### src/rtl/lsu_pkg.sv
// Shared encodings for the load/store unit: funct3 codes, FSM states and the
// request fault check used at acceptance time.
package lsu_pkg;

    localparam logic [2:0] F3_B  = 3'b000;
    localparam logic [2:0] F3_H  = 3'b001;
    localparam logic [2:0] F3_W  = 3'b010;
    localparam logic [2:0] F3_BU = 3'b100;
    localparam logic [2:0] F3_HU = 3'b101;

    localparam int unsigned LSU_MEM_WORDS = 1024;

    typedef enum logic [2:0] {
        ST_IDLE   = 3'd0,
        ST_LOAD   = 3'd1,
        ST_RMW_RD = 3'd2,
        ST_WRITE  = 3'd3,
        ST_RESP   = 3'd4
    } lsu_state_t;

    // Misalignment, illegal width encoding (BU/HU are load-only) or word index past the memory.
    function automatic logic is_fault(input logic        we,
                                      input logic [2:0]  funct3,
                                      input logic [31:0] addr,
                                      input int unsigned mem_words = LSU_MEM_WORDS);
        logic bad;
        bad = 1'b0;
        case (funct3)
            F3_B:    bad = 1'b0;
            F3_H:    bad = addr[0];
            F3_W:    bad = |addr[1:0];
            F3_BU:   bad = we;
            F3_HU:   bad = we | addr[0];
            default: bad = 1'b1;
        endcase
        if ({2'b00, addr[31:2]} >= mem_words) begin
            bad = 1'b1;
        end
        return bad;
    endfunction

endpackage

### src/rtl/lsu_lane.sv
// Byte/half lane steering: extends load data out of a memory word and merges store data into one.
// Purely combinational, no latency, no flow control.
// Backpressure: none.
module lsu_lane
    import lsu_pkg::*;
(
    input  logic [31:0] word,
    input  logic [31:0] wdata,
    input  logic [1:0]  addr_lo,
    input  logic [2:0]  funct3,
    output logic [31:0] load_data,
    output logic [31:0] store_word
);

    function automatic logic [31:0] extract(input logic [31:0] w,
                                            input logic [1:0]  a,
                                            input logic [2:0]  f3);
        logic [7:0]  b;
        logic [15:0] h;
        logic [31:0] r;
        b = w[{a, 3'b000} +: 8];
        h = w[{a[1], 4'b0000} +: 16];
        case (f3)
            F3_B:    r = {{24{b[7]}}, b};
            F3_H:    r = {{16{h[15]}}, h};
            F3_BU:   r = {24'h0, b};
            F3_HU:   r = {16'h0, h};
            default: r = w;
        endcase
        return r;
    endfunction

    function automatic logic [31:0] merge(input logic [31:0] w,
                                          input logic [31:0] wd,
                                          input logic [1:0]  a,
                                          input logic [2:0]  f3);
        logic [31:0] r;
        r = w;
        case (f3)
            F3_B:    r[{a, 3'b000} +: 8]     = wd[7:0];
            F3_H:    r[{a[1], 4'b0000} +: 16] = wd[15:0];
            default: r = wd;
        endcase
        return r;
    endfunction

    assign load_data  = extract(word, addr_lo, funct3);
    assign store_word = merge(word, wdata, addr_lo, funct3);

endmodule

### src/rtl/load_store_unit.sv
// RV32I load/store initiator for a word-only data memory with combinational read.
// Latency accept->resp: fault 1, load 2, SW 2, SB/SH 3 (read-modify-write).
// Backpressure: req_ready only in IDLE; one request in flight, responses cannot be stalled.
module load_store_unit
    import lsu_pkg::*;
#(
    parameter int unsigned MEM_WORDS = 1024
) (
    input  logic        clk,
    input  logic        rst,
    input  logic        req_valid,
    output logic        req_ready,
    input  logic        req_we,
    input  logic [2:0]  req_funct3,
    input  logic [31:0] req_addr,
    input  logic [31:0] req_wdata,
    output logic        resp_valid,
    output logic [31:0] resp_rdata,
    output logic        resp_fault,
    output logic [31:0] mem_addr,
    output logic [31:0] mem_wdata,
    output logic        mem_we,
    input  logic [31:0] mem_rdata
);

    lsu_state_t  state, state_nxt;
    logic        we_q;
    logic [2:0]  funct3_q;
    logic [31:0] addr_q;
    logic [31:0] wdata_q;
    logic [31:0] merge_q;
    logic [31:0] rdata_q;
    logic        fault_q;
    logic        req_bad;
    logic [31:0] lane_load;
    logic [31:0] lane_store;

    assign req_bad = is_fault(req_we, req_funct3, req_addr, MEM_WORDS);

    lsu_lane u_lane (
        .word       (mem_rdata),
        .wdata      (wdata_q),
        .addr_lo    (addr_q[1:0]),
        .funct3     (funct3_q),
        .load_data  (lane_load),
        .store_word (lane_store)
    );

    always_ff @(posedge clk) begin
        if (!rst) begin
            state <= ST_IDLE;
        end else begin
            state <= state_nxt;
        end
    end

    always_comb begin
        state_nxt = state;
        case (state)
            ST_IDLE: begin
                if (req_valid) begin
                    if (req_bad)                 state_nxt = ST_RESP;
                    else if (!req_we)            state_nxt = ST_LOAD;
                    else if (req_funct3 == F3_W) state_nxt = ST_WRITE;
                    else                         state_nxt = ST_RMW_RD;
                end
            end
            ST_LOAD:   state_nxt = ST_RESP;
            ST_RMW_RD: state_nxt = ST_WRITE;
            ST_WRITE:  state_nxt = ST_RESP;
            ST_RESP:   state_nxt = ST_IDLE;
            default:   state_nxt = ST_IDLE;
        endcase
    end

    // Response registers only change on the edge entering RESP, so they hold between responses.
    always_ff @(posedge clk) begin
        if (!rst) begin
            we_q     <= 1'b0;
            funct3_q <= 3'b000;
            addr_q   <= 32'h0;
            wdata_q  <= 32'h0;
            merge_q  <= 32'h0;
            rdata_q  <= 32'h0;
            fault_q  <= 1'b0;
        end else begin
            case (state)
                ST_IDLE: begin
                    if (req_valid) begin
                        we_q     <= req_we;
                        funct3_q <= req_funct3;
                        addr_q   <= req_addr;
                        wdata_q  <= req_wdata;
                        if (req_we) merge_q <= req_wdata;
                        if (req_bad) begin
                            rdata_q <= 32'h0;
                            fault_q <= 1'b1;
                        end
                    end
                end
                ST_LOAD: begin
                    rdata_q <= lane_load;
                    fault_q <= 1'b0;
                end
                ST_RMW_RD: merge_q <= lane_store;
                ST_WRITE: begin
                    rdata_q <= 32'h0;
                    fault_q <= 1'b0;
                end
                default: ;
            endcase
        end
    end

    assign req_ready  = rst && (state == ST_IDLE);
    assign resp_valid = rst && (state == ST_RESP);
    assign resp_rdata = rdata_q;
    assign resp_fault = fault_q;
    assign mem_addr   = {addr_q[31:2], 2'b00};
    assign mem_wdata  = merge_q;
    assign mem_we     = rst && we_q && (state == ST_WRITE);

endmodule
### config.mk
export PLATFORM = asap7
export DESIGN_NAME = load_store_unit
export DESIGN_NICKNAME = d
export VERILOG_FILES = /design/src/rtl/lsu_pkg.sv /design/src/rtl/lsu_lane.sv /design/src/rtl/load_store_unit.sv
export SDC_FILE = /design/constraint.sdc
export NUM_CORES = 1
export LEC_CHECK = 0
export ABC_AREA = 1
export BUFFER_PORTS_ARGS = -buffer_cell BUFx2_ASAP7_75t_R
export CAP_MARGIN = 15
export CORE_UTILIZATION = 34
export CORNER = BC
export CTS_BUF_LIST = BUFx16f_ASAP7_75t_R
export CTS_CLUSTER_DIAMETER = 8
export DETAILED_ROUTE_END_ITERATION = 16
export GPL_ROUTABILITY_DRIVEN = 0
export PLACE_DENSITY = 0.59
export SLEW_MARGIN = 20
export SYNTH_ARGS = -nofsm -noshare
export SYNTH_HDL_FRONTEND = slang
export SYNTH_SLANG_ARGS = --single-unit
### constraint.sdc
# times in ps, capacitances in fF
create_clock -name clk -period 190 [get_ports clk]
set_clock_uncertainty 5 [all_clocks]
set_input_delay 38 -clock clk [delete_from_list [all_inputs] [get_ports clk]]
set_output_delay 38 -clock clk [all_outputs]
set_load 5 [all_outputs]
==> flow_summary.json, run 1 <==
{
  "run_status": "complete, but fails checks",
  "violations": "setup timing",
  "rsz0062_at_grt": "true",
  "hold_ws_ps": 3.54,
  "finalWirelength_mm": 3.45,
  "m3_usage_pct": 16.9,
  "drt_iter0_drc": 161,
  "clk_latency_ps": 49,
  "cp.required_ps": 218,
  "finalWorstSetupSlack_ps": -10.6,
  "syn_to_final_growth_pct": 26.4,
  "nFillCells": 1826,
  "finalCritPeriodShare_pct": 106,
  "grt_usage_pct": 9.60,
  "instances_no_fill": 1386,
  "leakagePower_nw": 95.8,
  "crit_type": "register to register",
  "mostFrequentLayoutCell": "BUFx2",
  "fin_crit_ps": 201,
  "drc": 0,
  "p_per_area_nw_per_um2": 23500,
  "vias": 9947,
  "dieHeight_um": 20.7,
  "numCtsBuffers": 17,
  "synth_seq_area_share_pct": 33.4,
  "postRouteAntennaNets": 0,
  "globalRoutem2Util_pct": 23.3,
  "crit_chain": "BUFx3 -> AND3x4 -> NAND2x2 -> NOR2x2 -> BUFx6f -> NOR2x2 -> BUFx6f -> NAND2x1 -> AOI21x1",
  "routedWlPerCell_um": 2.49,
  "syn_area_um2": 119,
  "worstMarginPinSlew_ps": 72.5,
  "setup_violations": 77,
  "synthCells": 1009,
  "cts_tree": "done",
  "grt-ovfl-total": 0,
  "nNetsFinal": 1340,
  "ys_warn_count": 1,
  "clkTransAtPathRegs_ps": 9,
  "grt_max_degree": 49,
  "rows": 68,
  "io_pins": 203,
  "cp_max_fo": 7,
  "coreArea_um2": 342,
  "power.ir.vdd_worst_uv": 12300,
  "initial_core_util_pct": 34.7,
  "htreeDepth": 4,
  "syn_avg_cell_area_um2": 0.118,
  "clockBufferDepth": 2,
  "die-area_um2": 428,
  "first_global_vias": 8879,
  "synth_seq_cells": 136,
  "drv_cap": 0,
  "crit_slowest_cell": "DFFHQNx1",
  "worstHoldPathType": "input port to register",
  "slowest_delay_ps": 39,
  "finalHoldViolations": 0,
  "grt_pass1_wl_mm": 5.05,
  "antenna_cells": 0,
  "first_pass_iters": 4,
  "final_cell_mix": "BUFx2, INVx1, OA21x2, DFFHQNx1, AO21x1",
  "ys_types": 31,
  "fmax_ghz": 4.98,
  "busiest_layer": "M2",
  "dpl.hpwl_mm": 2.61,
  "place_inst": 1322,
  "grt_use_m4_pct": 4.10,
  "start_kind": "register",
  "slew_violations": 0,
  "cp_data_arrival_time_ps": 229,
  "vias_per_cell": 7.18,
  "io_buffers": 200,
  "clock-sinks": 136,
  "cts-root-buf": "BUFx16f",
  "drive_gt1_share_pct": 40.5,
  "die_w_um": 20.7,
  "end_kind": "register",
  "max_slew_margin_pct": 77.4
}
routing by layer:
layer	wire length, um	part of all wire (%)	up-vias
M1	-	-	3808
M2	1420	41	5389
M3	1500	43	640
M4	396	11	110
M5	130	3.8	0
M6	0	0	0
M7	0	0	-
flip-flops by register name, summed over array words and instances, names as in the netlist:
| name | cells |
|---|---|
| resp_fault | 1 |
| resp_rdata | 32 |
| wdata_q | 32 |
| state | 3 |
| mem_wdata | 32 |
| we_q | 1 |
| addr_q | 32 |
| funct3_q | 3 |
what timing repair did:
action                     CTS  global route
gates resized for setup     28            32
hold buffers                 6             0
setup endpoints to repair   14           120
gates cloned                 4             5
hold endpoints to repair     6             0
pin swaps                   12            18
setup buffers               11             7
final timing paths:
| path | from | to | slack (ps) | cells past startpoint |
|---|---|---|---|---|
| setup reg to reg | state[2]$_SDFFE_PN0P_ | mem_wdata[14]$_SDFFE_PN0P_ | -11 | 9 |
| hold / removal | req_wdata[17] | wdata_q[17]$_SDFFE_PN0P_ | 4 | 3 |
| hold reg to reg | resp_rdata[24]$_SDFFE_PN0P_ | resp_rdata[24]$_SDFFE_PN0P_ | 41 | 3 |
| setup / recovery | state[2]$_SDFFE_PN0P_ | mem_wdata[14]$_SDFFE_PN0P_ | -11 | 9 |
layout make-up:
cell class / count / area [um^2] / area share, %
Tie cell: 2 / 0.0875 / 0.0583
Inverter: 155 / 7.12 / 4.74
Clock inverter: 14 / 0.831 / 0.554
Timing Repair Buffer: 308 / 27.5 / 18.3
Timing Repair inverter: 2 / 0.219 / 0.146
Clock buffer: 18 / 5.77 / 3.85
Multi-Input combinational cell: 615 / 64.9 / 43.2
Sequential cell: 136 / 39.7 / 26.5
Tap cell: 136 / 3.97 / 2.64
report_power, final:
part	total [mW]	switching [mW]	leakage [nW]	internal [mW]
clock network	1.41	0.521	6.34	0.886
registers	1.20	0.0283	22.1	1.17
logic	0.912	0.509	67.4	0.404
cells by family after synthesis:
kind of cell	count (synthesis)	share of synthesized area, %
other cells	1	0.0369
flops	136	33.4
buf+inv	257	12.4
compound gates	427	39.9
simple gates	188	14.2
per-stage QoR:
step	setup WS, ps	util, %	TNS, ps	cell area, um^2	power [mW]
3_5_place_dp	-12.3	40.3	-328	138	2.07
6_report	-10.6	43.8	-308	150	3.52
3_3_place_gp	-11.9	40.3	-328	138	2.07
5_1_grt	-15.0	43.8	-688	150	3.61
4_1_cts	-13.9	43.1	-210	147	3.50
2_1_floorplan	-11.8	-	-142	119	1.86
worst max-delay path: cells and delay by family, from the launching register on:
| kind | cells | cell delay [ps] |
|---|---|---|
| AND/OR/NAND/NOR | 5 | 69 |
| buffers and inverters | 3 | 58 |
| flip-flops | 1 | 39 |
| AO/OA/AOI/OAI | 1 | 8 |
synthesized netlist by cell type:
library cell  count  area share, %
AND2x2            5           0.37
AND3x1           27            2.0
AND3x4            1           0.17
AND4x1            2           0.17
AO21x1          117            8.6
AO221x1           6           0.74
AO22x1           22            2.4
AO32x1            9           0.89
AOI211x1         14            2.1
AOI21x1          60            5.9
AOI221x1          7            1.2
AOI22x1          30            3.7
BUFx2            91            5.6
BUFx3             6           0.44
BUFx4f            1          0.098
BUFx6f            4           0.49
DFFHQNx1        136             33
INVx1           150            5.5
INVx2             4           0.20
INVx5             1          0.086
NAND2x1          93            6.9
NAND2x2           1           0.12
NAND3x1           1           0.14
NOR2x1           53            3.9
NOR2x2            2           0.25
OA21x2          135             12
OAI21x1          24            2.4
OAI22x1           3           0.37
OR2x2             2           0.15
OR3x1             1          0.074
TIELOx1           1          0.037
(Power assumes the default switching activity.)
==> inputs of run 2 (changes only) <==
Settings changed: CTS_CLUSTER_SIZE set to 8, SKIP_CTS_REPAIR_TIMING set to 1.
==> run 2 against run 1 <==
Compared with the run above:
- the run still ends with setup timing unresolved
- sequential share of layout area is essentially flat
- worst setup slack got worse by 6.8 ps
- fmax decreased by 3.3%
- first-iteration DRC count increased by 11%
- final area shrank 0.17%
- flip-flop and latch count unchanged
- clock-buffer cell count stayed put
- critical path type unchanged
- largest power group unchanged
==> flow_summary.json, run 2 (synthesis results as in run 1) <==
{
  "run_status": "complete, but fails checks",
  "violations": "setup timing",
  "coreArea_um2": 342,
  "vias_per_cell": 7.09,
  "numCtsBuffers": 17,
  "multi_input_area_um2": 65.4,
  "p_seq_share_pct": 34.2,
  "end_kind": "register",
  "first_global_vias": 8772,
  "nFillCells": 1829,
  "dieHeight_um": 20.7,
  "grt_max_degree": 49,
  "clk_latency_ps": 49,
  "cts_tree": "done",
  "p_per_area_nw_per_um2": 23500,
  "cp.required_ps": 218,
  "clock-sinks": 136,
  "start_kind": "register",
  "intPower_mw": 2.46,
  "antenna_cells": 0,
  "clockBufferDepth": 2,
  "io_pins": 203,
  "power.ir.vdd_worst_uv": 11000,
  "max_slew_margin_pct": 77.7,
  "p_sw_share_pct": 30.1,
  "clkTransAtPathRegs_ps": 9,
  "grt_pass1_wl_mm": 4.97,
  "finalHoldViolations": 0,
  "htreeDepth": 4,
  "first_pass_iters": 4,
  "routedWlPerCell_um": 2.49,
  "crit_slowest_cell": "DFFHQNx1",
  "rows": 68,
  "leakagePower_nw": 95.7,
  "utilization_pct": 43.8,
  "grt-ovfl-total": 0,
  "grt_usage_pct": 9.43,
  "cp_max_fo": 8,
  "finalCritPeriodShare_pct": 109,
  "rsz0062_at_grt": "true",
  "drive_gt1_share_pct": 41.1,
  "crit_chain": "BUFx3 -> AND3x4 -> NAND2x2 -> NOR2x2 -> BUFx3 -> NOR2x2 -> BUFx6f -> NAND2x2 -> AOI21x1",
  "fmax_ghz": 4.82,
  "slew_violations": 0,
  "syn_to_final_growth_pct": 26.2,
  "combinationalPowerShare_pct": 25.7,
  "switching_power_mw": 1.06,
  "mostFrequentLayoutCell": "BUFx2",
  "vias": 9808,
  "nNetsFinal": 1337,
  "worstHoldPathType": "input port to register",
  "die-area_um2": 428,
  "pwr-share-clk_pct": 40.1,
  "drt_iter0_drc": 179,
  "finalWorstSetupSlack_ps": -17.4,
  "initial_core_util_pct": 34.7,
  "tns_ps": -577,
  "crit_type": "register to register",
  "drv_cap": 0,
  "setup_violations": 90,
  "cts-root-buf": "BUFx16f",
  "postRouteAntennaNets": 0,
  "dpl.hpwl_mm": 2.61,
  "cp_data_arrival_time_ps": 236,
  "dp_slack_ps": -12.3,
  "regArea_um2": 39.7,
  "finalWirelength_mm": 3.44,
  "io_buffers": 200,
  "die_w_um": 20.7,
  "slowest_delay_ps": 40,
  "final_cell_mix": "BUFx2, INVx1, OA21x2, DFFHQNx1, AO21x1",
  "worstMarginPinSlew_ps": 71.4,
  "drc": 0,
  "fin_crit_ps": 207
}
[run 2: cell count changes in the layout (fill, tap and decap cells not counted), sizes merged]
cell	delta
BUF	-2
INV	-1
[run 2: critical path: cells and delay by family (launching register included)]
| family | cells | cell delay (ps) |
|---|---|---|
| simple gates | 5 | 73 |
| buf+inv | 3 | 60 |
| flops | 1 | 40 |
| compound gates | 1 | 8 |
[run 2: power by group through the flow]
stage          clock [mW]  combinational, mW  sequential (mW)
3_5_place_dp            0              0.839             1.23
3_3_place_gp            0              0.839             1.23
2_1_floorplan           0              0.631             1.23
5_1_grt              1.46              0.938             1.20
6_report             1.41              0.904             1.20
4_1_cts              1.42              0.842             1.20
[run 2: metal layers]
layer  wire length [um]  global-route usage, %  part of all wire, %  vias to the layer above
M6                    0                      0                    0                        0
M1                    -                      -                    -                     3802
M3                 1480                   16.5                   43                      608
M2                 1420                   22.8                   41                     5284
M7                    0                      0                    0                        -
M4                  404                   4.11                   12                      114
M5                  134                   2.98                  3.9                        0
[run 2: final cells by class]
class / count / area share (%)
tie cells: 2 / 0.0584
clock buffers: 18 / 3.86
repair buffers: 306 / 17.9
clock inverters: 14 / 0.555
flip-flops and latches: 136 / 26.5
repair inverters: 1 / 0.0390
well taps: 136 / 2.65
multi-input cells: 615 / 43.7
inverters: 155 / 4.70
[run 2: path summary, 6_finish.rpt]
| kind | from | to | slack, ps | cells past startpoint |
|---|---|---|---|---|
| min | req_wdata[26] | wdata_q[26]$_SDFFE_PN0P_ | 1 | 3 |
| max | state[0]$_SDFFE_PN0P_ | mem_wdata[11]$_SDFFE_PN0P_ | -17 | 9 |
| min reg2reg | mem_wdata[7]$_SDFFE_PN0P_ | mem_wdata[7]$_SDFFE_PN0P_ | 41 | 2 |
| max reg2reg | state[0]$_SDFFE_PN0P_ | mem_wdata[11]$_SDFFE_PN0P_ | -17 | 9 |
[run 2: stage by stage]
step | power (mW) | instances | hold WS, ps | instance area [um^2]
final | 3.51 | 1383 | 1.11 | 150
after global routing | 3.60 | 1383 | 0.120 | 150
after CTS | 3.47 | 1354 | -8.53 | 145
after detailed placement | 2.07 | 1322 | 40.3 | 138
after global placement | 2.07 | 1322 | 40.1 | 138
after floorplan | 1.86 | 1010 | 36.6 | 119
